This run uses the ASAP7 PDK with modified .lib files. The gates' delay, capacitance and power values were changed, so the results differ from those of the original ASAP7. The other PDK files (.lef, .gds, wire RC) are unchanged.

## config.mk

```make
export PLATFORM = asap7
export DESIGN_NAME = fetch_queue
export DESIGN_NICKNAME = d
export VERILOG_FILES = /design/src/rtl/fetch_pkg.sv /design/src/rtl/fetch_fifo.sv /design/src/rtl/fetch_queue.sv
export SDC_FILE = /design/constraint.sdc
export NUM_CORES = 1
export LEC_CHECK = 0
export BC_NLDM_LIB_FILES = /design/modified/asap7sc7p5t_AO_RVT_FF_nldm_211120.lib /design/modified/asap7sc7p5t_INVBUF_RVT_FF_nldm_220122.lib /design/modified/asap7sc7p5t_OA_RVT_FF_nldm_211120.lib /design/modified/asap7sc7p5t_SIMPLE_RVT_FF_nldm_211120.lib /design/modified/asap7sc7p5t_SEQ_RVT_FF_nldm_220123.lib
export BUFFER_PORTS_ARGS = -buffer_cell BUFx4_ASAP7_75t_R
export CAP_MARGIN = 10
export CORE_MARGIN = 3
export CORE_UTILIZATION = 55
export CORNER = BC
export DETAILED_ROUTE_END_ITERATION = 12
export GPL_ROUTABILITY_DRIVEN = 0
export PLACE_DENSITY = 0.77
export SKIP_CTS_REPAIR_TIMING = 1
export SLEW_MARGIN = 5
export SYNTH_ARGS = -nofsm -noshare
export SYNTH_HDL_FRONTEND = slang
export SYNTH_SLANG_ARGS = --single-unit
```

## constraint.sdc

```tcl
# times in ps, capacitances in fF
create_clock -name clk -period 360 [get_ports clk]
set_clock_uncertainty 10 [all_clocks]
set_input_delay 36 -clock clk [delete_from_list [all_inputs] [get_ports clk]]
set_output_delay 36 -clock clk [all_outputs]
set_load 2 [all_outputs]
```

## src/rtl/fetch_pkg.sv

```systemverilog
// fetch_pkg: shared state encoding, defaults and entry-width helper for the fetch queue
package fetch_pkg;

    typedef enum logic {FQ_RUN, FQ_HALTED} fq_state_e;

    localparam int FQ_INSTR_BYTES = 2;

    function automatic int fq_entry_w(input int addr_w, input int data_w);
        return addr_w + data_w;
    endfunction

endpackage

```

## src/rtl/fetch_fifo.sv

```systemverilog
// fetch_fifo: circular buffer of fetched {pc, instr} entries with synchronous flush
module fetch_fifo #(
    parameter int W = 32,
    parameter int DEPTH = 4,
    localparam int AW = $clog2(DEPTH)
) (
    input  logic         clk,
    input  logic         rst,
    input  logic         push,
    input  logic         pop,
    input  logic         flush,
    input  logic [W-1:0] din,
    output logic [W-1:0] dout,
    output logic [AW:0]  count
);

    logic [W-1:0]  mem [DEPTH];
    logic [AW-1:0] wp;
    logic [AW-1:0] rp;

    always_ff @(posedge clk)
        if (push && !flush) mem[wp] <= din;

    always_ff @(posedge clk or posedge rst)
        if (rst) begin
            wp    <= '0;
            rp    <= '0;
            count <= '0;
        end else if (flush) begin
            wp    <= '0;
            rp    <= '0;
            count <= '0;
        end else begin
            if (push) wp <= wp + AW'(1);
            if (pop) rp <= rp + AW'(1);
            count <= count + (AW+1)'(push) - (AW+1)'(pop);
        end

    assign dout = mem[rp];

endmodule

```

## src/rtl/fetch_queue.sv

```systemverilog
// fetch_queue: in-order instruction fetch with prefetch queue, redirect squash, halt and error flag
module fetch_queue
    import fetch_pkg::*;
#(
    parameter int                ADDR_W      = 16,
    parameter int                DATA_W      = 16,
    parameter int                DEPTH       = 4,
    parameter logic [ADDR_W-1:0] RESET_PC    = '0,
    parameter int                INSTR_BYTES = FQ_INSTR_BYTES
) (
    input  logic              clk,
    input  logic              rst,
    input  logic              halt,
    input  logic              redirect_valid,
    input  logic [ADDR_W-1:0] redirect_pc,
    output logic              imem_req_valid,
    input  logic              imem_req_ready,
    output logic [ADDR_W-1:0] imem_addr,
    input  logic              imem_rsp_valid,
    input  logic [DATA_W-1:0] imem_rsp_data,
    output logic              out_valid,
    input  logic              out_ready,
    output logic [DATA_W-1:0] out_instr,
    output logic [ADDR_W-1:0] out_pc,
    output logic [ADDR_W-1:0] out_pc2,
    output logic              err
);

    localparam int                CW    = $clog2(DEPTH) + 1;
    localparam logic [ADDR_W-1:0] STEP  = ADDR_W'(INSTR_BYTES);
    localparam logic [CW:0]       LIMIT = (CW+1)'(DEPTH);

    typedef logic [fq_entry_w(ADDR_W, DATA_W)-1:0] entry_t;

    fq_state_e         state;
    fq_state_e         state_nxt;
    logic [ADDR_W-1:0] fpc;
    logic [ADDR_W-1:0] rpc;
    logic [CW-1:0]     count;
    logic [CW-1:0]     inflight;
    logic [CW-1:0]     drop;
    logic              accept;
    logic              rsp_drop;
    logic              rsp_keep;
    logic              rsp_bad;
    logic              push;
    logic              pop;
    entry_t            head;

    // Squashed requests are always the oldest, so they are retired before live ones.
    assign rsp_drop = imem_rsp_valid && drop != '0;
    assign rsp_keep = imem_rsp_valid && drop == '0 && inflight != '0;
    assign rsp_bad  = imem_rsp_valid && drop == '0 && inflight == '0;

    assign imem_req_valid = state == FQ_RUN && !redirect_valid &&
                            ({1'b0, count} + {1'b0, inflight} + {1'b0, drop} < LIMIT);
    assign imem_addr      = fpc;
    assign accept         = imem_req_valid && imem_req_ready;

    assign push      = rsp_keep && !redirect_valid;
    assign pop       = out_valid && out_ready && !redirect_valid;
    assign out_valid = count != '0;
    assign out_pc    = head[DATA_W +: ADDR_W];
    assign out_instr = head[DATA_W-1:0];
    assign out_pc2   = out_pc + STEP;

    always_comb
        state_nxt = redirect_valid ? FQ_RUN : (halt ? FQ_HALTED : state);

    always_ff @(posedge clk or posedge rst)
        if (rst) state <= FQ_RUN;
        else state <= state_nxt;

    // Live requests were issued at consecutive PCs, so rpc tracks the PC of the next kept response.
    always_ff @(posedge clk or posedge rst)
        if (rst) begin
            fpc      <= RESET_PC;
            rpc      <= RESET_PC;
            inflight <= '0;
            drop     <= '0;
            err      <= 1'b0;
        end else begin
            err <= err | rsp_bad;
            if (redirect_valid) begin
                fpc      <= redirect_pc;
                rpc      <= redirect_pc;
                inflight <= '0;
                drop     <= drop + inflight - CW'(rsp_drop || rsp_keep);
            end else begin
                if (accept) fpc <= fpc + STEP;
                if (rsp_keep) rpc <= rpc + STEP;
                inflight <= inflight + CW'(accept) - CW'(rsp_keep);
                drop     <= drop - CW'(rsp_drop);
            end
        end

    fetch_fifo #(
        .W     (fq_entry_w(ADDR_W, DATA_W)),
        .DEPTH (DEPTH)
    ) u_fifo (
        .clk   (clk),
        .rst   (rst),
        .push  (push),
        .pop   (pop),
        .flush (redirect_valid),
        .din   ({rpc, imem_rsp_data}),
        .dout  (head),
        .count (count)
    );

endmodule

```

## asap7_excerpts/config.mk

```make
# From asap7/config.mk (excerpt)
# A value set with ?= is a default, which the design's own settings replace.
export DONT_USE_CELLS          = *x1p*_ASAP7* *xp*_ASAP7*
export DONT_USE_CELLS          += SDF* ICG*
export IO_PLACER_H             ?= M4
export IO_PLACER_V             ?= M5
export MIN_ROUTING_LAYER       ?= M2
export MIN_CLK_ROUTING_LAYER   ?= M4
export MAX_ROUTING_LAYER       ?= M7
```

## asap7_excerpts/tech.lef

```lef
# From asap7/lef/asap7_tech_1x_201209.lef (excerpt)
LAYER M1
  TYPE ROUTING ;
  DIRECTION VERTICAL ;
  PITCH 0.036 ;
  WIDTH 0.018 ;
END M1
LAYER M2
  TYPE ROUTING ;
  DIRECTION HORIZONTAL ;
  WIDTH 0.018 ;
  PITCH 0.045 0.036 ;
END M2
LAYER M3
  TYPE ROUTING ;
  DIRECTION VERTICAL ;
  PITCH 0.036 ;
  WIDTH 0.018 ;
END M3
LAYER M4
  TYPE ROUTING ;
  DIRECTION HORIZONTAL ;
  PITCH 0.048 ;
  WIDTH 0.024 ;
END M4
LAYER M5
  TYPE ROUTING ;
  DIRECTION VERTICAL ;
  PITCH 0.048 ;
  WIDTH 0.024 ;
END M5
LAYER M6
  TYPE ROUTING ;
  DIRECTION HORIZONTAL ;
  PITCH 0.064 ;
  WIDTH 0.032 ;
END M6
LAYER M7
  TYPE ROUTING ;
  DIRECTION VERTICAL ;
  PITCH 0.064 ;
  WIDTH 0.032 ;
  TYPE ROUTING ;
  DIRECTION VERTICAL ;
END M7
# From asap7/lef/asap7sc7p5t_28_R_1x_220121a.lef (excerpt)
SITE asap7sc7p5t
  CLASS CORE ;
  SIZE 0.054 BY 0.270 ;
END asap7sc7p5t
```

## asap7_excerpts/setRC.tcl

```tcl
# From asap7/setRC.tcl (excerpt)
# Resistance in kohm and capacitance in fF, per um of wire. Final timing uses extracted values instead.
set_layer_rc -layer M2 -resistance 4.62311E-02 -capacitance 1.84542E-01
set_layer_rc -layer M3 -resistance 3.63251E-02 -capacitance 1.53955E-01
set_layer_rc -layer M4 -resistance 2.03083E-02 -capacitance 1.89434E-01
set_layer_rc -layer M5 -resistance 1.93005E-02 -capacitance 1.71593E-01
set_layer_rc -layer M6 -resistance 1.18619E-02 -capacitance 1.76146E-01
set_layer_rc -layer M7 -resistance 1.25311E-02 -capacitance 1.47030E-01
set_wire_rc -signal -resistance 3.23151E-02 -capacitance 1.73323E-01
set_wire_rc -clock -resistance 5.13971E-02 -capacitance 1.44549E-01
```

## asap7_excerpts/modified/cells.lib

```liberty
/* modified .lib: these are not the original PDK's values */
/* An excerpt, not the whole library; the values are the modified ones that the flow read. It holds,
   for a selection of cell families, the type with the most instances after synthesis (run 1). Some
   cells of the worst setup path after synthesis (run 1) are included. Delay tables are given for
   some arcs of that path, cut to the rows and columns near its slews and loads. Where several
   tables fit an arc's edges, the slowest sets its delay; tables that set no delay on this path are
   left out. Further tables are examples, with their first few index points only. All files have the
   units and conditions of the first. Everything else is left out. */
/* /design/modified/asap7sc7p5t_AO_RVT_FF_nldm_211120.lib (modified) */
library (asap7sc7p5t_AO_RVT_FF_nldm_211120) {
  delay_model : table_lookup;
  capacitive_load_unit (1,ff);
  leakage_power_unit : "1pW";
  time_unit : "1ps";
  voltage_unit : "1V";
  nom_voltage : 0.77;
  lu_table_template (delay_template_7x7_x1) {
    variable_1 : input_net_transition;
    variable_2 : total_output_net_capacitance;
  }
  power_lut_template (power_template_7x7_x1) {
    variable_1 : input_transition_time;
    variable_2 : total_output_net_capacitance;
  }
  cell (AO21x1_ASAP7_75t_R) {
    area : 0.08748;
    leakage_power () {
      value : 36.9068;
    }
    pin (Y) {
      direction : output;
      function : "(A1 * A2) + (B)";
      timing () {
        related_pin : "A1";
        timing_sense : positive_unate;
        timing_type : combinational;
        cell_rise (delay_template_7x7_x1) {
          index_1 ("5, 10");
          index_2 ("0.72, 1.44");
          values ( \
            "7.26024, 8.5996", \
            "7.7772, 9.11875" \
          );
        }
      }
      internal_power () {
        related_pin : "B";
        when : "(!A1 * !A2)";
        rise_power (power_template_7x7_x1) {
          index_1 ("5, 10, 20");
          index_2 ("0.72, 1.44, 2.88");
          values ( \
            "0.198055, 0.207373, 0.215453", \
            "0.188545, 0.196212, 0.204576", \
            "0.182977, 0.189927, 0.19876" \
          );
        }
      }
    }
    pin (A1) {
      direction : input;
      capacitance : 0.911412;
    }
    pin (A2) {
      direction : input;
      capacitance : 0.932234;
    }
    pin (B) {
      direction : input;
      capacitance : 0.932661;
    }
  }
}
/* /design/modified/asap7sc7p5t_INVBUF_RVT_FF_nldm_220122.lib (modified) */
library (asap7sc7p5t_INVBUF_RVT_FF_nldm_211120) {
  lu_table_template (delay_template_7x7_x1) {
    variable_1 : input_net_transition;
    variable_2 : total_output_net_capacitance;
  }
  cell (BUFx2_ASAP7_75t_R) {
    area : 0.0729;
    leakage_power () {
      value : 64.3642;
    }
    pin (Y) {
      direction : output;
      function : "A";
    }
    pin (A) {
      direction : input;
      capacitance : 0.634746;
    }
  }
  cell (BUFx3_ASAP7_75t_R) {
    area : 0.08748;
    pin (Y) {
      direction : output;
      function : "A";
      timing () {
        related_pin : "A";
        timing_sense : positive_unate;
        timing_type : combinational;
        cell_rise (delay_template_7x7_x1) {
          index_1 ("5, 10");
          index_2 ("5.76, 11.52, 23.04");
          values ( \
            "11.3179, 15.0382, 22.2361", \
            "12.3651, 16.08, 23.2788" \
          );
        }
      }
    }
    pin (A) {
      direction : input;
      capacitance : 0.762864;
    }
  }
  cell (INVx1_ASAP7_75t_R) {
    area : 0.04374;
    leakage_power () {
      value : 22.179;
    }
    pin (Y) {
      direction : output;
      function : "!A";
      timing () {
        related_pin : "A";
        timing_sense : negative_unate;
        timing_type : combinational;
        cell_rise (delay_template_7x7_x1) {
          index_1 ("20, 40");
          index_2 ("1.44, 2.88, 5.76");
          values ( \
            "6.70167, 9.32309, 13.7332", \
            "8.924, 12.4356, 17.753" \
          );
        }
      }
    }
    pin (A) {
      direction : input;
      capacitance : 0.74525;
    }
  }
}
/* /design/modified/asap7sc7p5t_OA_RVT_FF_nldm_211120.lib (modified) */
library (asap7sc7p5t_OA_RVT_FF_nldm_211120) {
  lu_table_template (delay_template_7x7_x1) {
    variable_1 : input_net_transition;
    variable_2 : total_output_net_capacitance;
  }
  cell (OA211x2_ASAP7_75t_R) {
    area : 0.11664;
    leakage_power () {
      value : 61.5272;
    }
    pin (Y) {
      direction : output;
      function : "(A1 * B * C) + (A2 * B * C)";
      timing () {
        related_pin : "A1";
        timing_sense : positive_unate;
        timing_type : combinational;
        cell_rise (delay_template_7x7_x1) {
          index_1 ("5, 10");
          index_2 ("1.44, 2.88");
          values ( \
            "14.5193, 16.6826", \
            "15.584, 17.6756" \
          );
        }
      }
    }
    pin (A1) {
      direction : input;
      capacitance : 0.735986;
    }
    pin (A2) {
      direction : input;
      capacitance : 0.77577;
    }
    pin (B) {
      direction : input;
      capacitance : 0.594343;
    }
    pin (C) {
      direction : input;
      capacitance : 0.608275;
    }
  }
}
/* /design/modified/asap7sc7p5t_SIMPLE_RVT_FF_nldm_211120.lib (modified) */
library (asap7sc7p5t_SIMPLE_RVT_FF_nldm_250407) {
  lu_table_template (delay_template_7x7) {
    variable_1 : input_net_transition;
    variable_2 : total_output_net_capacitance;
  }
  power_lut_template (power_template_7x7) {
    variable_1 : input_transition_time;
    variable_2 : total_output_net_capacitance;
  }
  cell (AND2x2_ASAP7_75t_R) {
    area : 0.08748;
    cell_leakage_power : 42.0392;
    leakage_power () {
      value : 42.0392;
    }
    pin (Y) {
      direction : output;
      function : "(A * B)";
      timing () {
        related_pin : "B";
        timing_sense : positive_unate;
        timing_type : combinational;
        cell_rise (delay_template_7x7) {
          index_1 ("5, 10, 20");
          index_2 ("1.44, 2.88");
          values ( \
            "10.1868, 11.9448", \
            "11.2052, 12.9555", \
            "13.0718, 14.8212" \
          );
        }
      }
      internal_power () {
        related_pin : "B";
        rise_power (power_template_7x7) {
          index_1 ("5, 10, 20");
          index_2 ("1.44, 2.88, 5.76");
          values ( \
            "1.17805, 1.21739, 1.25525", \
            "1.16023, 1.19462, 1.23632", \
            "1.13782, 1.15909, 1.20375" \
          );
        }
      }
    }
    pin (A) {
      direction : input;
      capacitance : 0.548561;
    }
    pin (B) {
      direction : input;
      capacitance : 0.559701;
    }
  }
  cell (FAx1_ASAP7_75t_R) {
    area : 0.20412;
    cell_leakage_power : 110.527;
    leakage_power () {
      value : 110.527;
    }
    pin (CON) {
      direction : output;
      function : "(!A * !B) + (!A * !CI) + (!B * !CI)";
      timing () {
        related_pin : "A";
        timing_sense : negative_unate;
        timing_type : combinational;
        when : "(B * !CI)";
        cell_rise (delay_template_7x7) {
          index_1 ("20, 40, 80");
          index_2 ("0.72, 1.44, 2.88");
          values ( \
            "17.8778, 21.6702, 29.188", \
            "21.6388, 25.9933, 33.9715", \
            "27.0701, 32.2789, 41.6533" \
          );
        }
      }
    }
    pin (SN) {
      direction : output;
      function : "(A * B * !CI) + (A * !B * CI) + (!A * B * CI) + (!A * !B * !CI)";
    }
    pin (A) {
      direction : input;
      capacitance : 2.94232;
    }
    pin (B) {
      direction : input;
      capacitance : 3.22845;
    }
    pin (CI) {
      direction : input;
      capacitance : 2.37786;
    }
  }
  cell (NAND2x1_ASAP7_75t_R) {
    area : 0.08748;
    cell_leakage_power : 48.195;
    leakage_power () {
      value : 48.195;
    }
    pin (Y) {
      direction : output;
      function : "(!A) + (!B)";
    }
    pin (A) {
      direction : input;
      capacitance : 1.59689;
    }
    pin (B) {
      direction : input;
      capacitance : 1.59921;
    }
  }
  cell (NAND2x2_ASAP7_75t_R) {
    area : 0.1458;
    pin (Y) {
      direction : output;
      function : "(!A) + (!B)";
      timing () {
        related_pin : "B";
        timing_sense : negative_unate;
        timing_type : combinational;
        cell_fall (delay_template_7x7) {
          index_1 ("10, 20, 40");
          index_2 ("1.44, 2.88, 5.76");
          values ( \
            "5.57638, 7.20522, 9.87686", \
            "6.74421, 8.89486, 12.306", \
            "8.06535, 10.9388, 15.4705" \
          );
        }
      }
    }
    pin (A) {
      direction : input;
      capacitance : 3.10665;
    }
    pin (B) {
      direction : input;
      capacitance : 3.2882;
    }
  }
  cell (NOR2x1_ASAP7_75t_R) {
    area : 0.08748;
    cell_leakage_power : 40.8269;
    leakage_power () {
      value : 40.8269;
    }
    pin (Y) {
      direction : output;
      function : "(!A * !B)";
      timing () {
        related_pin : "B";
        timing_sense : negative_unate;
        timing_type : combinational;
        cell_fall (delay_template_7x7) {
          index_1 ("10, 20");
          index_2 ("0.72, 1.44, 2.88");
          values ( \
            "4.25624, 5.44339, 7.54752", \
            "5.28617, 6.8559, 9.36618" \
          );
        }
      }
    }
    pin (A) {
      direction : input;
      capacitance : 1.49253;
    }
    pin (B) {
      direction : input;
      capacitance : 1.51274;
    }
  }
  cell (OR2x2_ASAP7_75t_R) {
    area : 0.08748;
    cell_leakage_power : 52.3315;
    leakage_power () {
      value : 52.3315;
    }
    pin (Y) {
      direction : output;
      function : "(A) + (B)";
      timing () {
        related_pin : "A";
        timing_sense : positive_unate;
        timing_type : combinational;
        cell_rise (delay_template_7x7) {
          index_1 ("5, 10, 20");
          index_2 ("1.44, 2.88");
          values ( \
            "8.99873, 10.4826", \
            "9.98197, 11.462", \
            "11.8351, 13.3151" \
          );
        }
      }
    }
    pin (A) {
      direction : input;
      capacitance : 0.665978;
    }
    pin (B) {
      direction : input;
      capacitance : 0.663569;
    }
  }
  cell (TIEHIx1_ASAP7_75t_R) {
    area : 0.04374;
    cell_leakage_power : 0.588095;
    leakage_power () {
      value : 0.588095;
    }
    pin (H) {
      direction : output;
      function : "1";
    }
  }
  cell (XNOR2x2_ASAP7_75t_R) {
    area : 0.16038;
    cell_leakage_power : 111.143;
    leakage_power () {
      value : 111.143;
    }
    pin (Y) {
      direction : output;
      function : "(A * B) + (!A * !B)";
      timing () {
        related_pin : "A";
        timing_sense : non_unate;
        timing_type : combinational;
        cell_rise (delay_template_7x7) {
          index_1 ("10, 20");
          index_2 ("1.44, 2.88");
          values ( \
            "22.3285, 24.6468", \
            "24.3912, 26.7065" \
          );
        }
      }
    }
    pin (A) {
      direction : input;
      capacitance : 1.4502;
    }
    pin (B) {
      direction : input;
      capacitance : 1.35922;
    }
  }
}
/* /design/modified/asap7sc7p5t_SEQ_RVT_FF_nldm_220123.lib (modified) */
library (asap7sc7p5t_SEQ_RVT_FF_nldm_220123) {
  lu_table_template (delay_template_7x7) {
    variable_1 : input_net_transition;
    variable_2 : total_output_net_capacitance;
  }
  power_lut_template (passive_power_template_7x1) {
    variable_1 : input_transition_time;
  }
  cell (DFFASRHQNx1_ASAP7_75t_R) {
    area : 0.37908;
    pin (QN) {
      direction : output;
      function : "IQN";
      timing () {
        related_pin : "CLK";
        timing_sense : non_unate;
        timing_type : rising_edge;
        cell_fall (delay_template_7x7) {
          index_1 ("5, 10, 20");
          index_2 ("1.44, 2.88, 5.76, 11.52");
          values ( \
            "35.5878, 41.1458, 49.6231, 63.2946", \
            "36.9406, 42.4992, 50.9739, 64.6449", \
            "39.401, 44.9672, 53.4424, 67.111" \
          );
        }
      }
    }
    pin (CLK) {
      direction : input;
      capacitance : 0.513215;
    }
    pin (D) {
      direction : input;
      capacitance : 0.635898;
    }
    pin (RESETN) {
      direction : input;
      capacitance : 0.818967;
    }
    pin (SETN) {
      direction : input;
      capacitance : 1.18775;
    }
    ff (IQN,IQNN) {
      clear : "!SETN";
      clocked_on : "CLK";
      next_state : "!D";
      preset : "!RESETN";
    }
  }
  cell (DFFHQNx1_ASAP7_75t_R) {
    area : 0.2916;
    leakage_power () {
      value : 108.503;
    }
    pin (QN) {
      direction : output;
      function : "IQN";
    }
    pin (CLK) {
      direction : input;
      capacitance : 0.53245;
      internal_power () {
        when : "(!D * !QN)";
        fall_power (passive_power_template_7x1) {
          index_1 ("5, 10");
          values ( \
            "1.07301, 1.06435" \
          );
        }
      }
    }
    pin (D) {
      direction : input;
      capacitance : 0.633777;
    }
    ff (IQN,IQNN) {
      clocked_on : "CLK";
      next_state : "!D";
    }
  }
}
```

# results with the modified .lib
# ---- Yosys cells after proc, flatten, opt, wreduce, memory -nomap -nowiden
# Memories as Yosys holds them, arrays and structs flattened.
# Index checks and enable logic that the tools add are counted.
dict set report word_totals {
  reg_bits 47
  latch_bits 0
  ram_bits 128
  rom_bits 0
  inputBits 39
  n_memories 1
}
# name depth width read_ports rd_ports_with_merged_regs write_ports line
set memory_table {}
lappend memory_table {u_fifo.mem 4 32 1 0 1 fetch_fifo.sv:17} ;# logic [W-1:0] mem [DEPTH];
dict set report classes {
  n_addsub 14
  mul 0
  n_div 0
  magnitude_cmp 1
  eq_ne 0
  shift 0
  muxes 15
  bitwise_logic 2
  reduce_logical 23
}
# op n
set op_table {}
lappend op_table {{$mux W16} 4}
lappend op_table {{$add A16 B2 Y16 const B} 3}
lappend op_table {{$sub A3 B1 Y3} 4}
lappend op_table {{$logic_and A1 B1 Y1} 11}
lappend op_table {{$reduce_bool A2 Y1} 5}
lappend op_table {{$mux W3} 3}
lappend op_table {{$reduce_bool A3 Y1} 3}
lappend op_table {{$mux W2} 4}
lappend op_table {{$add A3 B1 Y3} 2}
lappend op_table {{$logic_not A3 Y1} 2}
lappend op_table {{$add A2 B1 Y2 const B} 2}
lappend op_table {{$add A3 B3 Y4} 1}
lappend op_table {{$add A4 B3 Y4} 1}
lappend op_table {{$lt A4 B3 Y1 const B} 1}
lappend op_table {{$mux W1} 4}
lappend op_table {{$add A3 B3 Y3} 1}
lappend op_table {{$logic_not A1 Y1} 1}
lappend op_table {{$logic_or A1 B1 Y1} 1}
lappend op_table {{$not A1 Y1} 1}
lappend op_table {{$or A1 B1 Y1} 1}

# ---- Longest topological paths before layout
# Gate-level depths: netlist (run 1).
dict set report logic_depth {
  depth_word 8
  mapped_depth 14
}

# ---- Modules after synthesis
# Synthesis (run 1) repeated with hierarchy kept, for this count alone.
dict set report unflattened {
  hier_cells 1132
  hier_area_um2 142.840
}
# mod n_inst cells_per_inst area_per_inst_um2
set modules_own_cells {}
lappend modules_own_cells {fetch_fifo 1 805 100.675}
lappend modules_own_cells {fetch_queue 1 327 42.165}

# ---- Worst setup path after synthesis (run 1)
# Ideal clock, no wire load.
dict set report synth_path {
  path_type {reg-to-reg}
  start {reg inflight[2]}
  end {reg inflight[2]}
  setup_time_ps 12.7
  t_arrival_ps 319.1
  setup_slack_ps 18.1
  stages_incl_launch_ff 14
  cell_sequence {DFFASRHQNx1 -> INVx1 -> FAx1 -> FAx1 -> XOR2x2 -> AND4x1 -> BUFx3 -> NAND2x2 -> XNOR2x2 -> NOR2x1 -> FAx1 -> XNOR2x2 -> XNOR2x2 -> AND2x2}
}
dict set report synth_between {
  elab_chain_cells 8
  word_cells_on_any_way 10
  classes_between {add/sub: 4; order compare: 1; mux: 1; reduce/logical: 4}
}
# item line
set synth_rtl {}
lappend synth_rtl {{from (decl)} fetch_queue.sv:40} ;# logic [CW-1:0] inflight;
lappend synth_rtl {{from (signal assigned)} fetch_queue.sv:92} ;# inflight <= inflight + CW'(accept) - CW'(rsp_keep);
lappend synth_rtl {{$add A3 B3 Y4} fetch_queue.sv:56} ;# ({1'b0, count} + {1'b0, inflight} + {1'b0, drop} < LIMIT);
lappend synth_rtl {{$add A4 B3 Y4} fetch_queue.sv:56}
lappend synth_rtl {{$lt A4 B3 Y1} fetch_queue.sv:56}
lappend synth_rtl {{$logic_and A1 B1 Y1} fetch_queue.sv:55} ;# assign imem_req_valid = state == FQ_RUN && !redirect_valid &&
lappend synth_rtl {{net imem_req_valid} fetch_queue.sv:16} ;# output logic imem_req_valid,
lappend synth_rtl {{$logic_and A1 B1 Y1} fetch_queue.sv:58} ;# assign accept = imem_req_valid && imem_req_ready;
lappend synth_rtl {{$add A3 B1 Y3} fetch_queue.sv:92}
lappend synth_rtl {{$sub A3 B1 Y3} fetch_queue.sv:92}
lappend synth_rtl {{$mux W3} fetch_queue.sv:84} ;# if (redirect_valid) begin
# The timed path passes the listed nets, and every way through them passes these cells.
# A chain may end at the register's enable or synchronous reset.

# ---- Final worst setup path (run 1)
dict set report layout_path {
  start {reg u_fifo.rp[0]}
  end {out out_pc2[14]}
}
dict set report layout_between {
  elab_chain_cells 2
}
# item line
set layout_rtl {}
lappend layout_rtl {{from (decl)} fetch_fifo.sv:19} ;# logic [AW-1:0] rp;
lappend layout_rtl {{from (signal assigned)} fetch_fifo.sv:35} ;# if (pop) rp <= rp + AW'(1);
lappend layout_rtl {{$mem_v2 Z4 W32} n/a}
lappend layout_rtl {{$add A16 B2 Y16} fetch_queue.sv:65} ;# assign out_pc2 = out_pc + STEP;
lappend layout_rtl {{to (decl)} fetch_queue.sv:25} ;# output logic [ADDR_W-1:0] out_pc2,
# No other way between the ends.

# ---- The excerpt's cells in the synthesized netlist (run 1)
# cell_type n total_area_um2
set synth_cell_usage {}
lappend synth_cell_usage {AO21x1 135 11.810}
lappend synth_cell_usage {DFFHQNx1 128 37.325}
lappend synth_cell_usage {AND2x2 95 8.311}
lappend synth_cell_usage {INVx1 90 3.937}
lappend synth_cell_usage {NAND2x1 71 6.211}
lappend synth_cell_usage {BUFx2 68 4.957}
lappend synth_cell_usage {NOR2x1 63 5.511}
lappend synth_cell_usage {DFFASRHQNx1 46 17.438}
lappend synth_cell_usage {OA211x2 38 4.432}
lappend synth_cell_usage {OR2x2 25 2.187}
lappend synth_cell_usage {XNOR2x2 21 3.368}
lappend synth_cell_usage {BUFx3 8 0.700}
lappend synth_cell_usage {FAx1 6 1.225}
lappend synth_cell_usage {NAND2x2 1 0.146}
lappend synth_cell_usage {TIEHIx1 1 0.044}
lappend synth_cell_usage {{types not in the excerpt (22)} 198 22.803}
lappend synth_cell_usage {{all cells} 994 130.404}

# ---- Slew, load and delay along the worst setup path after synthesis (run 1)
# Ideal clock, no wire load.
dict set report synth_path_start {
  path_type {reg-to-reg}
  launch_clock_arrival_ps 0.0
}
# cell_type arc edges input_transition_ps load_fF arc_delay_ps
set synth_path_arcs {}
lappend synth_path_arcs {DFFASRHQNx1 CLK->QN rise->fall 0.0 4.16 43.6}
lappend synth_path_arcs {INVx1 A->Y fall->rise 29.0 3.98 12.6}
lappend synth_path_arcs {FAx1 B->SN rise->fall 17.1 2.94 57.4}
lappend synth_path_arcs {FAx1 A->CON fall->rise 47.8 1.23 25.9}
lappend synth_path_arcs {XOR2x2 A->Y rise->rise 35.6 0.61 29.6}
lappend synth_path_arcs {AND4x1 D->Y rise->rise 7.1 0.76 15.4}
lappend synth_path_arcs {BUFx3 A->Y rise->rise 7.5 6.60 12.4}
lappend synth_path_arcs {NAND2x2 B->Y rise->fall 11.4 5.66 10.1}
lappend synth_path_arcs {XNOR2x2 A->Y fall->rise 14.5 2.87 25.6}
lappend synth_path_arcs {NOR2x1 B->Y rise->fall 13.5 2.38 7.4}
lappend synth_path_arcs {FAx1 CI->CON fall->rise 13.5 1.36 19.4}
lappend synth_path_arcs {XNOR2x2 B->Y rise->fall 35.3 1.23 29.9}
lappend synth_path_arcs {XNOR2x2 B->Y fall->rise 8.6 0.56 20.3}
lappend synth_path_arcs {AND2x2 B->Y rise->rise 6.8 0.64 9.6}
dict set report synth_capture {
  t_arrival_ps 319.1
  required_ps 337.3
  setup_slack_ps 18.1
}

# results with the modified .lib
==> qor.log, run 1 <==
[global_route] GR Util All Layers 0.0679
[worst_setup_path] Required @ worst endpoint 314 ps
[detailed_routing] DRC marker count from the first detailed-route iteration 188
[floorplan] Site Rows 56
[worst_setup_path] data arrival at the endpoint of the critical path 310 ps
[timing] hold violation total from the final report 0
[logic_synthesis] proportion of register bits with asynchronous set or reset after synthesis 0.264
[finish] net count reported at finish 1200
[logic_synthesis] dominant cell type by area after synthesis DFFHQNx1_ASAP7_75t_R
[finish] sequential standard cell area 54.8 sq um
[cts] clock root buffer BUFx4_ASAP7_75t_R
[finish] post-route non-filler standard cell count 1280
[detailed_routing] DRC violation count after routing 0
[timing] final sum of negative setup slack 0 ps
[global_route] maximum number of pins on one net before global-route repair 70
[worst_setup_path] endpoint type of the worst setup path output pin
[finish] commonest non-fill, non-tap cells in the layout AO21x1_ASAP7_75t_R (135), DFFHQNx1_ASAP7_75t_R (128), BUFx4_ASAP7_75t_R (106), AND2x2_ASAP7_75t_R (95), INVx1_ASAP7_75t_R (90)
[finish] count of filler cells inserted in the layout 1172
[logic_synthesis] post-synthesis average cell area 0.131 sq um
[worst_setup_path] setup slack on the worst flop-to-flop path 14 ps
[worst_setup_path] Cell Chain, Critical Path BUFx6f -> NAND2x1 -> OA211x2 -> OA222x2 -> AND4x1 -> AND4x1 -> XOR2x1 -> BUFx4
[finish] fraction of layout cells with a size suffix above 1 0.381
[power_and_ir_drop] PwrDens 33400 nW/um^2
[logic_synthesis] area of the mapped netlist 130 sq um
[cts] register clock-pin slew on the reported worst setup and hold paths 12 ps
[min_path] Hold/Removal Path Class in2async
[worst_setup_path] end of the worst register-to-register path inflight[2]$_DFF_PP0_
[cts] number of sinks driven by the clock tree 174
[floorplan] core region area 232 sq um
[detailed_routing] vias per inst 6.93
[floorplan] Die Area 458 sq um
[cts] clock buffer count from CTS 17
[logic_synthesis] distinct cell type count of the synthesized netlist 37
[timing] max-slew headroom at the worst pin 0.475
[place] number of buffer cells added on primary ports 105
[cts] level count of the clock H-tree 4
[worst_setup_path] peak fanout along the critical path 69
[worst_setup_path] Crit Reg-Reg Startpoint u_fifo.count[2]$_DFF_PP0_
[floorplan] effective utilization at floorplan 0.562
[cts] maximum number of buffers from clock root to sink 2
[worst_setup_path] instance count on the critical path 8
[logic_synthesis] cell types occupying the most area after synthesis DFFHQNx1_ASAP7_75t_R (29%), DFFASRHQNx1_ASAP7_75t_R (13%), AO21x1_ASAP7_75t_R (9.1%), AND2x2_ASAP7_75t_R (6.4%), NAND2x1_ASAP7_75t_R (4.8%)
[finish] footprint of the multi-input gates 64.7 sq um
[flow_run] Max Cap Viol 0
[power_and_ir_drop] reported leakage power 0.0648 uW
[cts] clock tree from TritonCTS done
[place] cell count after placement 1192
[finish] area grow syn2layout 16.4%
[timing] number of failing setup endpoints in the final timing report 0
[cts] clock insertion delay at the later pin of the skew report 45 ps
[finish] leading cell type in the layout, fill and taps excluded AO21x1_ASAP7_75t_R
[detailed_routing] remaining number of nets flagged by the antenna check after routing 0
[logic_synthesis] total of warnings raised by yosys 1
[run_status] result of the run completed
[power_and_ir_drop] sum of internal, switching and leakage power 5060 uW
[detailed_routing] WL/cell 2.07 um
[logic_synthesis] flops & latches, synth 174
[floorplan] die span in y 21.4 um
[timing] highest achievable clock rate 2.81 GHz
[timing] fin. max-slew vios 0
[worst_setup_path] cell family with the largest share of critical-path delay simple AND/OR/NAND/NOR gates
[logic_synthesis] Synth Flop Type DFFHQNx1_ASAP7_75t_R
[worst_setup_path] slowest stage cell on the critical path DFFASRHQNx1_ASAP7_75t_R
[worst_setup_path] crit-path max cell delay 40 ps
[power_and_ir_drop] VDD IR max 17.7 mV
[place] half-perimeter wire length after detailed placement 1.87 mm
[timing] clock period minus final worst setup slack 356 ps
[logic_synthesis] part of the Yosys area used for sequential elements 0.420
[global_route] number of global-route vias before repair 7763
[timing] RSZ-0062 raised after global routing no
[worst_setup_path] Critical Path Most Common Cell AND4x1_ASAP7_75t_R
[logic_synthesis] number of cells produced by synthesis 994
[worst_setup_path] critical path start-end classification reg2out
[worst_setup_path] kind of start point of the critical path register
[logic_synthesis] area share of the leading cell type in the synthesized netlist 0.286
[detailed_routing] detailed-route via count 8871
[floorplan] total I/O pin count 106
[detailed_routing] Pre-antenna DRT Iters 4
[timing] final clock period utilization by the worst path 0.989
[detailed_routing] final WL 2.66 mm
[timing] transition at the pin with the smallest max-transition slack 168 ps
[worst_setup_path] depth of the most critical reg-to-reg path 12
[floorplan] horizontal die dimension 21.4 um
[finish] number of antenna repair diodes 0
[global_route] wire length of the first global-routing pass 4.05 mm
[worst_setup_path] Crit path buffers/inverters 2
[global_route] remaining global-route overflow 0
-- per-stage QoR --
stage	util	hold WS [ps]	cell area, sq um	worst slack (ps)
after floorplan	-	22.1	132	18.1
after global placement	0.609	22.6	141	19.5
after detailed placement	0.611	22.7	142	15.3
after CTS	0.637	-10.8	148	14.2
after global routing	0.655	0.374	152	1.73
final	0.655	0.458	152	3.85
-- layout make-up --
type / instances / area share
clock buffers: 25 / 0.0331
clock inverters: 7 / 0.00720
inverters: 91 / 0.0263
multi-input cells: 645 / 0.427
flip-flops and latches: 174 / 0.361
well taps: 112 / 0.0215
tie cells: 46 / 0.0133
repair buffers: 180 / 0.111
-- worst max path at each step --
stage / from / to / slack (ps)
detailed placement: inflight[2]$_DFF_PP0_ / inflight[2]$_DFF_PP0_ / 15
CTS: inflight[2]$_DFF_PP0_ / inflight[2]$_DFF_PP0_ / 14
global route: u_fifo.rp[0]$_DFFE_PP0P_ / out_pc2[14] / 2
finish: u_fifo.rp[0]$_DFFE_PP0P_ / out_pc2[14] / 4
global placement: inflight[2]$_DFF_PP0_ / inflight[2]$_DFF_PP0_ / 20
floorplan: inflight[2]$_DFF_PP0_ / inflight[2]$_DFF_PP0_ / 18
-- synth_stat cells (all sizes together) (2+ instances only) --
cell and number:
OA211 38, AND4 8, NOR2 63, INV 91, OR4 7, OR5 7, AO21 136, AND3 20
XOR2 18, OA222 2, AND2 95, AOI21 46, AO32 5, OAI21 19, DFFASRHQN 46, OR3 17
NAND2 72, FA 6, OR2 25, XNOR2 21, OA21 34, DFFHQN 128, AO221 3, BUF 83
-- flip-flops by register name (all words and copies together), names as in the netlist --
name          cells
drop              3
err               1
imem_addr        16
inflight          3
rpc              15
state             1
u_fifo.count      3
u_fifo.mem      128
u_fifo.rp         2
u_fifo.wp         2
-- kinds of logic (layout without fill, tap and decap cells) --
logic type | after synthesis | after routing | synth area share
AO/OA/AOI/OAI | 284 | 284 | 0.222
XOR/XNOR | 39 | 39 | 0.0486
adder cells (fa/ha/maj) | 7 | 7 | 0.0104
buffers and inverters | 174 | 303 | 0.0832
flip-flops | 174 | 174 | 0.420
other | 1 | 46 | 0.000335
AND/OR/NAND/NOR | 315 | 315 | 0.216
-- metal layers --
layer,GRT usage,vias to the layer above,wire length (um)
M7,0,-,0
M4,0.0315,83,295
M3,0.126,446,1250
M6,0,0,0
M1,-,3509,-
M5,0.0205,2,92
M2,0.155,4831,1020
-- report_power, final --
part / switching, uW / total [uW] / internal, uW
registers: 113 / 1380 / 1270
logic: 886 / 2570 / 1690
clock network: 300 / 1110 / 808
-- worst register-to-register path, stage delays in order (launching register included) --
cell,delay [ps]
DFFASRHQNx1_ASAP7_75t_R,34
INVx1_ASAP7_75t_R,12
FAx1_ASAP7_75t_R,60
FAx1_ASAP7_75t_R,29
XOR2x2_ASAP7_75t_R,31
AND4x1_ASAP7_75t_R,27
NAND2x2_ASAP7_75t_R,15
XNOR2x2_ASAP7_75t_R,28
NOR2x1_ASAP7_75t_R,8
FAx1_ASAP7_75t_R,21
XNOR2x2_ASAP7_75t_R,30
XNOR2x2_ASAP7_75t_R,21
AND2x2_ASAP7_75t_R,10
No activity file was read; power rests on OpenSTA's default activity.
==> run 2, diff against run 1 <==
--- a/config.mk
+++ b/config.mk
@@ -5,6 +5,7 @@
 export SDC_FILE = /design/constraint.sdc
 export NUM_CORES = 1
 export LEC_CHECK = 0
+export ABC_CLOCK_PERIOD_IN_PS = 360
 export BC_NLDM_LIB_FILES = /design/modified/asap7sc7p5t_AO_RVT_FF_nldm_211120.lib /design/modified/asap7sc7p5t_INVBUF_RVT_FF_nldm_220122.lib /design/modified/asap7sc7p5t_OA_RVT_FF_nldm_211120.lib /design/modified/asap7sc7p5t_SIMPLE_RVT_FF_nldm_211120.lib /design/modified/asap7sc7p5t_SEQ_RVT_FF_nldm_220123.lib
 export BUFFER_PORTS_ARGS = -buffer_cell BUFx4_ASAP7_75t_R
 export CAP_MARGIN = 10
@@ -14,6 +15,7 @@
 export DETAILED_ROUTE_END_ITERATION = 12
 export GPL_ROUTABILITY_DRIVEN = 0
 export PLACE_DENSITY = 0.77
+export RECOVER_POWER = 100
 export SKIP_CTS_REPAIR_TIMING = 1
 export SLEW_MARGIN = 5
 export SYNTH_ARGS = -nofsm -noshare
# results with the modified .lib
==> run 2 against run 1 <==
The flow now finishes with violations (negative hold slack, negative setup slack). Register-to-register slack barely moved. Sequential share of layout area rose by 0.15 points. Largest cell class unchanged. Maximum frequency fell by 2.1%. Routed wire length barely moved. Sequential power barely moved. Cell count did not move. Combinational power barely moved.
==> qor.log, run 2 (synthesis results as in run 1) <==
[timing] max-slew headroom at the worst pin 0.458 [was 0.475]
[timing] final clock period utilization by the worst path 1.01 [was 0.989]
[global_route] remaining global-route overflow 0 [unchanged]
[worst_setup_path] critical path start-end classification reg2out [unchanged]
[floorplan] core region area 232 sq um [unchanged]
[timing] transition at the pin with the smallest max-transition slack 173 ps [was 168 ps]
[finish] area grow syn2layout 15.9% [was 16.4%]
[cts] clock insertion delay at the later pin of the skew report 45 ps [about the same]
[floorplan] horizontal die dimension 21.4 um [unchanged]
[worst_setup_path] kind of start point of the critical path register [unchanged]
[detailed_routing] WL/cell 2.08 um [was 2.07 um]
[worst_setup_path] Crit path buffers/inverters 2 [unchanged]
[detailed_routing] wire length the detailed router placed on M2 1.02 mm [about the same]
[cts] clock tree from TritonCTS done [unchanged]
[run_status] result of the run finished with violations [was completed]
[floorplan] effective utilization at floorplan 0.562 [unchanged]
[run_status] violated checks negative hold slack, negative setup slack
[detailed_routing] DRC violation count after routing 0 [unchanged]
[finish] count of filler cells inserted in the layout 1187 [was 1172]
[power_and_ir_drop] PwrDens 33400 nW/um^2 [about the same]
[flow_run] Max Cap Viol 0 [unchanged]
[place] number of buffer cells added on primary ports 105 [unchanged]
[finish] Final Cell Area 151 sq um [was 152 sq um]
[cts] clock buffer count from CTS 17 [unchanged]
[worst_setup_path] data arrival at the endpoint of the critical path 318 ps [was 310 ps]
[floorplan] Die Area 458 sq um [unchanged]
[timing] fin. max-slew vios 0 [unchanged]
[cts] number of sinks driven by the clock tree 174 [unchanged]
[timing] clock period minus final worst setup slack 364 ps [was 356 ps]
[timing] RSZ-0062 raised after global routing no [unchanged]
[finish] leading cell type in the layout, fill and taps excluded AO21x1_ASAP7_75t_R [unchanged]
[worst_setup_path] peak fanout along the critical path 69 [unchanged]
[floorplan] total I/O pin count 106 [unchanged]
[timing] number of failing setup endpoints in the final timing report 4 [was 0]
[global_route] wire length of the first global-routing pass 4.05 mm [unchanged]
[min_path] Hold/Removal Path Class in2async [unchanged]
[timing] highest achievable clock rate 2.75 GHz [was 2.81 GHz]
[detailed_routing] routed wire length on M3 1.25 mm [about the same]
[finish] largest reg by FF count u_fifo.mem [unchanged]
[timing] least setup slack across all paths after layout -3.85 ps [was 3.85 ps]
[detailed_routing] remaining number of nets flagged by the antenna check after routing 0 [unchanged]
[finish] number of antenna repair diodes 0 [unchanged]
[detailed_routing] detailed-route via count 8860 [was 8871]
[floorplan] Site Rows 56 [unchanged]
[finish] post-route non-filler standard cell count 1280 [unchanged]
[finish] core utilization of the finished layout 0.652 [was 0.655]
[worst_setup_path] crit-path max cell delay 40 ps [about the same]
[finish] flip-flop count of the largest register after layout 128 [unchanged]
[detailed_routing] final WL 2.66 mm [about the same]
[place] worst slack after detailed placement 15.3 ps [unchanged]
[timing] hold violation total from the final report 2 [was 0]
[finish] net count reported at finish 1200 [unchanged]
[cts] maximum number of buffers from clock root to sink 2 [unchanged]
[cts] clock root buffer BUFx4_ASAP7_75t_R [unchanged]
[power_and_ir_drop] VDD IR max 17.7 mV [about the same]
[finish] fraction of layout cells with a size suffix above 1 0.378 [was 0.381]
[cts] register clock-pin slew on the reported worst setup and hold paths 12 ps [about the same]
[finish] sequential standard cell area 54.8 sq um [unchanged]
[worst_setup_path] Required @ worst endpoint 314 ps [about the same]
[power_and_ir_drop] reported leakage power 0.0640 uW [was 0.0648 uW]
[place] half-perimeter wire length after detailed placement 1.87 mm [unchanged]
[place] placed cell areas 142 sq um [unchanged]
[floorplan] die span in y 21.4 um [unchanged]
[detailed_routing] vias per inst 6.92 [was 6.93]
[finish] commonest non-fill, non-tap cells in the layout AO21x1_ASAP7_75t_R (136), DFFHQNx1_ASAP7_75t_R (128), BUFx4_ASAP7_75t_R (105), AND2x2_ASAP7_75t_R (95), INVx1_ASAP7_75t_R (91) [was AO21x1_ASAP7_75t_R (135), DFFHQNx1_ASAP7_75t_R (128), BUFx4_ASAP7_75t_R (106), AND2x2_ASAP7_75t_R (95), INVx1_ASAP7_75t_R (90)]
[worst_setup_path] endpoint type of the worst setup path output pin [unchanged]
[global_route] number of global-route vias before repair 7763 [unchanged]
[worst_setup_path] Cell Chain, Critical Path BUFx6f -> NAND2x1 -> OA211x2 -> OA222x2 -> AND4x1 -> AND3x1 -> XOR2x1 -> BUFx4 [was BUFx6f -> NAND2x1 -> OA211x2 -> OA222x2 -> AND4x1 -> AND4x1 -> XOR2x1 -> BUFx4]
[global_route] GR Util All Layers 0.0679 [unchanged]
[global_route] maximum number of pins on one net before global-route repair 70 [unchanged]
[cts] level count of the clock H-tree 4 [unchanged]
[worst_setup_path] cell family with the largest share of critical-path delay simple AND/OR/NAND/NOR gates [unchanged]
[detailed_routing] Pre-antenna DRT Iters 4 [unchanged]
[timing] Fin Hold WS -1.30 ps [was 0.458 ps]
[place] cell count after placement 1192 [unchanged]
[detailed_routing] DRC marker count from the first detailed-route iteration 189 [was 188]
[detailed_routing] M4 routed WL 295 um [unchanged]
[finish] footprint of the multi-input gates 64.7 sq um [about the same]
[worst_setup_path] slowest stage cell on the critical path DFFASRHQNx1_ASAP7_75t_R [unchanged]
[run 2: changes by cell type in the layout (fill, tap and decap cells not counted), moves of 2 or more]
cell                change
BUFx2_ASAP7_75t_R      +13
AND3x2_ASAP7_75t_R      -2
AND3x1_ASAP7_75t_R      +2
BUFx6f_ASAP7_75t_R      -2
BUFx3_ASAP7_75t_R       -9
[run 2: worst paths after layout]
| kind | start | slack, ps | cells after the start | endpoint |
|---|---|---|---|---|
| worst max-delay path | u_fifo.rp[0]$_DFFE_PP0P_ | -4 | 8 | out_pc2[11] |
| worst min-delay path | rst | -1 | 3 | imem_addr[10]$_DFFE_PP0P_ |
| worst max register to register | inflight[2]$_DFF_PP0_ | 13 | 12 | inflight[2]$_DFF_PP0_ |
| worst min register to register | u_fifo.mem[3][4]$_DFFE_PP_ | 23 | 2 | u_fifo.mem[3][4]$_DFFE_PP_ |
| max in group asynchronous | rst | 279 | 4 | u_fifo.rp[1]$_DFFE_PP0P_ |
| min in group clk | redirect_pc[1] | 4 | 4 | rpc[1]$_DFFE_PP0P_ |
[run 2: final cells by class]
type,instances,area share
clock buffers,25,0.0333
clock inverters,7,0.00723
flip-flops and latches,174,0.362
inverters,91,0.0263
tie cells,46,0.0133
multi-input cells,645,0.428
repair buffers,180,0.108
well taps,112,0.0216
[run 2: per-layer routing]
metal	global-route usage	up-vias
M7	0	-
M6	0	0
M5	0.0205	2
M4	0.0315	81
M3	0.126	449
M2	0.155	4819
M1	-	3509
[run 2: where the power goes]
part	internal, uW	switching [uW]	total, uW
logic	1680	886	2560
clock network	808	300	1110
registers	1270	113	1380
total	3750	1300	5050
[run 2: per-stage QoR]
stage / setup TNS, ps / total power (uW)
finish: -8.63 / 5050
global route: 0 / 5170
CTS: 0 / 5070
detailed placement: 0 / 3980
global placement: 0 / 3970
floorplan: 0 / 3200
[run 2: worst register-to-register path: stages (launching register included)]
cell	delay (ps)
DFFASRHQNx1_ASAP7_75t_R	38
INVx1_ASAP7_75t_R	11
FAx1_ASAP7_75t_R	58
FAx1_ASAP7_75t_R	29
XOR2x2_ASAP7_75t_R	31
AND4x1_ASAP7_75t_R	27
NAND2x2_ASAP7_75t_R	15
XNOR2x2_ASAP7_75t_R	28
NOR2x1_ASAP7_75t_R	8
FAx1_ASAP7_75t_R	21
XNOR2x2_ASAP7_75t_R	30
XNOR2x2_ASAP7_75t_R	21
AND2x2_ASAP7_75t_R	10
==> run 3, diff against run 2 <==
--- a/config.mk
+++ b/config.mk
@@ -7,14 +7,15 @@
 export LEC_CHECK = 0
 export ABC_CLOCK_PERIOD_IN_PS = 360
 export BC_NLDM_LIB_FILES = /design/modified/asap7sc7p5t_AO_RVT_FF_nldm_211120.lib /design/modified/asap7sc7p5t_INVBUF_RVT_FF_nldm_220122.lib /design/modified/asap7sc7p5t_OA_RVT_FF_nldm_211120.lib /design/modified/asap7sc7p5t_SIMPLE_RVT_FF_nldm_211120.lib /design/modified/asap7sc7p5t_SEQ_RVT_FF_nldm_220123.lib
-export BUFFER_PORTS_ARGS = -buffer_cell BUFx4_ASAP7_75t_R
 export CAP_MARGIN = 10
 export CORE_MARGIN = 3
 export CORE_UTILIZATION = 55
 export CORNER = BC
+export CTS_CLUSTER_SIZE = 28
 export DETAILED_ROUTE_END_ITERATION = 12
+export DONT_BUFFER_PORTS = 1
 export GPL_ROUTABILITY_DRIVEN = 0
-export PLACE_DENSITY = 0.77
+export PLACE_DENSITY = 0.73
 export RECOVER_POWER = 100
 export SKIP_CTS_REPAIR_TIMING = 1
 export SLEW_MARGIN = 5
# results with the modified .lib
==> run 3 against run 2 <==
The run now ends clean. Cell count shrank 2.9%. Core utilization shrank 3.0 points. Sequential share of layout area grew 1.7 points. Die area is the same. Combinational power shrank 28%. Global-route usage is essentially flat. First-iteration DRC count grew 47%. Via count shrank 0.72%. Design area shrank 4.6%. Power shrank 18%. Worst setup slack gained 20 ps. Routed wire length grew 2.2%. Critical endpoint unchanged.
==> qor.log, run 3 (synthesis results as in run 1) <==
[power_and_ir_drop] combinational share of power 0.441 [was 0.507]
[worst_setup_path] crit-path max cell delay 48 ps [was 40 ps]
[timing] RSZ-0062 raised after global routing no [unchanged]
[run_status] result of the run completed [was finished with violations]
[cts] clock tree from TritonCTS done [unchanged]
[min_path] Hold/Removal Path Class in2reg [was in2async]
[finish] net count reported at finish 1163 [was 1200]
[finish] core utilization of the finished layout 0.622 [was 0.652]
[detailed_routing] DRC violation count after routing 0 [unchanged]
[min_path] sink of the worst hold path u_fifo.mem[1][6]$_DFFE_PP_
[finish] area grow syn2layout 10.6% [was 15.9%]
[global_route] maximum number of pins on one net before global-route repair 73 [was 70]
[global_route] global routing M4 resource utilization 0.0387 [was 0.0315]
[cts] clock insertion delay at the later pin of the skew report 46 ps [was 45 ps]
[detailed_routing] WL/cell 2.18 um [was 2.08 um]
[worst_setup_path] kind of start point of the critical path register [unchanged]
[worst_setup_path] Cell Chain, Critical Path BUFx6f -> INVx1 -> OAI21x1 -> AO21x1 -> AND4x1 -> AND3x1 -> XOR2x1 [was BUFx6f -> NAND2x1 -> OA211x2 -> OA222x2 -> AND4x1 -> AND3x1 -> XOR2x1 -> BUFx4]
[cts] number of sinks driven by the clock tree 174 [unchanged]
[timing] clock period minus final worst setup slack 343 ps [was 364 ps]
[flow_run] Max Cap Viol 0 [unchanged]
[global_route] GR Util All Layers 0.0675 [was 0.0679]
[min_path] startpoint of the most critical hold path imem_rsp_data[6]
[power_and_ir_drop] proportion of power drawn by the clock network 0.226 [was 0.219]
[worst_setup_path] depth of the most critical reg-to-reg path 12 [unchanged]
[floorplan] effective utilization at floorplan 0.562 [unchanged]
[worst_setup_path] peak fanout along the critical path 72 [was 69]
[worst_setup_path] endpoint type of the worst setup path output pin [unchanged]
[place] number of buffer cells added on primary ports 0 [was 105]
[floorplan] Site Rows 56 [unchanged]
[worst_setup_path] Required @ worst endpoint 314 ps [about the same]
[global_route] wire length of the first global-routing pass 3.99 mm [was 4.05 mm]
[place] half-perimeter wire length after detailed placement 1.85 mm [was 1.87 mm]
[global_route] remaining global-route overflow 0 [unchanged]
[worst_setup_path] setup slack on the worst flop-to-flop path 18 ps [was 13 ps]
[place] worst slack after detailed placement 7.89 ps [was 15.3 ps]
[finish] post-route non-filler standard cell count 1243 [was 1280]
[global_route] GRT busiest layer M2 [unchanged]
[power_and_ir_drop] switching share of total power 0.300 [was 0.257]
[floorplan] total I/O pin count 106 [unchanged]
[timing] least setup slack across all paths after layout 16.6 ps [was -3.85 ps]
[worst_setup_path] critical path start-end classification reg2out [unchanged]
[detailed_routing] M4 routed WL 348 um [was 295 um]
[timing] final sum of negative setup slack 0 ps [was -8.63 ps]
[power_and_ir_drop] reported leakage power 0.0595 uW [was 0.0640 uW]
[timing] max-slew headroom at the worst pin 0.543 [was 0.458]
[timing] hold violation total from the final report 0 [was 2]
[cts] maximum number of buffers from clock root to sink 2 [unchanged]
[power_and_ir_drop] Internal Power 2910 uW [was 3750 uW]
[timing] number of failing setup endpoints in the final timing report 0 [was 4]
[floorplan] die span in y 21.4 um [unchanged]
[power_and_ir_drop] VDD IR max 13.4 mV [was 17.7 mV]
[finish] count of filler cells inserted in the layout 1221 [was 1187]
[finish] flip-flop count of the largest register after layout 128 [unchanged]
[global_route] number of global-route vias before repair 7328 [was 7763]
[detailed_routing] routed wire length on M3 1.25 mm [unchanged]
[cts] clock root buffer BUFx4_ASAP7_75t_R [unchanged]
[floorplan] Die Area 458 sq um [unchanged]
[finish] leading cell type in the layout, fill and taps excluded BUFx2_ASAP7_75t_R [was AO21x1_ASAP7_75t_R]
[finish] commonest non-fill, non-tap cells in the layout BUFx2_ASAP7_75t_R (138), AO21x1_ASAP7_75t_R (135), DFFHQNx1_ASAP7_75t_R (128), AND2x2_ASAP7_75t_R (95), INVx1_ASAP7_75t_R (91) [was AO21x1_ASAP7_75t_R (136), DFFHQNx1_ASAP7_75t_R (128), BUFx4_ASAP7_75t_R (105), AND2x2_ASAP7_75t_R (95), INVx1_ASAP7_75t_R (91)]
[detailed_routing] DRC marker count from the first detailed-route iteration 277 [was 189]
[detailed_routing] remaining number of nets flagged by the antenna check after routing 0 [unchanged]
[min_path] Hold Path Stages 3
[cts] level count of the clock H-tree 4 [unchanged]
[detailed_routing] Pre-antenna DRT Iters 4 [unchanged]
[detailed_routing] wire length the detailed router placed on M2 1.03 mm [was 1.02 mm]
[timing] transition at the pin with the smallest max-transition slack 146 ps [was 173 ps]
[worst_setup_path] slowest stage cell on the critical path INVx1_ASAP7_75t_R [was DFFASRHQNx1_ASAP7_75t_R]
[cts] clock buffer count from CTS 17 [unchanged]
[worst_setup_path] end of the worst register-to-register path inflight[2]$_DFF_PP0_ [unchanged]
[timing] final clock period utilization by the worst path 0.954 [was 1.01]
[timing] highest achievable clock rate 2.91 GHz [was 2.75 GHz]
[detailed_routing] vias per inst 7.08 [was 6.92]
[cts] register clock-pin slew on the reported worst setup and hold paths 11 ps [was 12 ps]
[finish] fraction of layout cells with a size suffix above 1 0.359 [was 0.378]
[detailed_routing] final WL 2.72 mm [was 2.66 mm]
[global_route] M3 usage 0.124 [was 0.126]
[global_route] Global Route M2 Usage 0.150 [was 0.155]
[timing] fin. max-slew vios 0 [unchanged]
[worst_setup_path] Crit Reg-Reg Startpoint u_fifo.count[2]$_DFF_PP0_ [was inflight[2]$_DFF_PP0_]
[power_and_ir_drop] sum of internal, switching and leakage power 4160 uW [was 5050 uW]
[worst_setup_path] data arrival at the endpoint of the critical path 297 ps [was 318 ps]
[place] cell count after placement 1085 [was 1192]
[finish] number of antenna repair diodes 0 [unchanged]
[power_and_ir_drop] sequential share of power 0.332 [was 0.274]
[power_and_ir_drop] switching power 1250 uW [was 1300 uW]
[floorplan] horizontal die dimension 21.4 um [unchanged]
[floorplan] core region area 232 sq um [unchanged]
[detailed_routing] detailed-route via count 8796 [was 8860]
[power_and_ir_drop] PwrDens 28800 nW/um^2 [was 33400 nW/um^2]
[finish] largest reg by FF count u_fifo.mem [unchanged]
run 3: worst max path at each step:
stage                                  endpoint  slack [ps]                      from  cells past startpoint
after global placement    inflight[2]$_DFF_PP0_          14     inflight[2]$_DFF_PP0_                     12
after detailed placement  inflight[2]$_DFF_PP0_           8     inflight[2]$_DFF_PP0_                     12
after CTS                 inflight[2]$_DFF_PP0_           7     inflight[2]$_DFF_PP0_                     12
final                               out_pc2[11]          17  u_fifo.rp[0]$_DFFE_PP0P_                      7
after global routing                out_pc2[14]           6  u_fifo.rp[0]$_DFFE_PP0P_                      7
after floorplan           inflight[2]$_DFF_PP0_          18     inflight[2]$_DFF_PP0_                     13
run 3: through the flow:
| stage | hold WS (ps) | cell area, sq um |
|---|---|---|
| finish | 1.89 | 144 |
| global route | 0.0369 | 144 |
| CTS | -26.5 | 136 |
| detailed placement | 22.7 | 131 |
| global placement | 22.7 | 130 |
| floorplan | 22.1 | 132 |
run 3: layer usage:
metal / up-vias / share of wire
M1: 3437 / -
M2: 4793 / 0.38
M3: 493 / 0.46
M4: 73 / 0.13
M5: 0 / 0.031
M6: 0 / 0
M7: - / 0
run 3: final cells by class:
cell class                      instances  area, sq um  share of cell area
Inverter                               91         3.98              0.0276
Timing Repair Buffer                  143         10.6              0.0734
Tie cell                               46         2.01              0.0139
Multi-Input combinational cell        645         64.7               0.449
Tap cell                              112         3.27              0.0226
Clock buffer                           21         3.92              0.0272
Sequential cell                       174         54.8               0.380
Clock inverter                         11        0.991             0.00687
run 3: worst max-delay path, delay by kind of cell (launching register included):
| family | cells | cell delay (ps) |
|---|---|---|
| compound gates | 2 | 31 |
| xor+xnor | 1 | 22 |
| buf+inv | 2 | 71 |
| flops | 1 | 38 |
| simple gates | 2 | 58 |
run 3: power groups by stage:
| stage | registers [uW] | logic (uW) | clock network [uW] |
|---|---|---|---|
| 3_3_place_gp | 1410 | 1780 | 0 |
| 6_report | 1380 | 1840 | 941 |
| 4_1_cts | 1380 | 1800 | 945 |
| 5_1_grt | 1390 | 1920 | 966 |
| 3_5_place_dp | 1410 | 1790 | 0 |
| 2_1_floorplan | 1380 | 1820 | 0 |
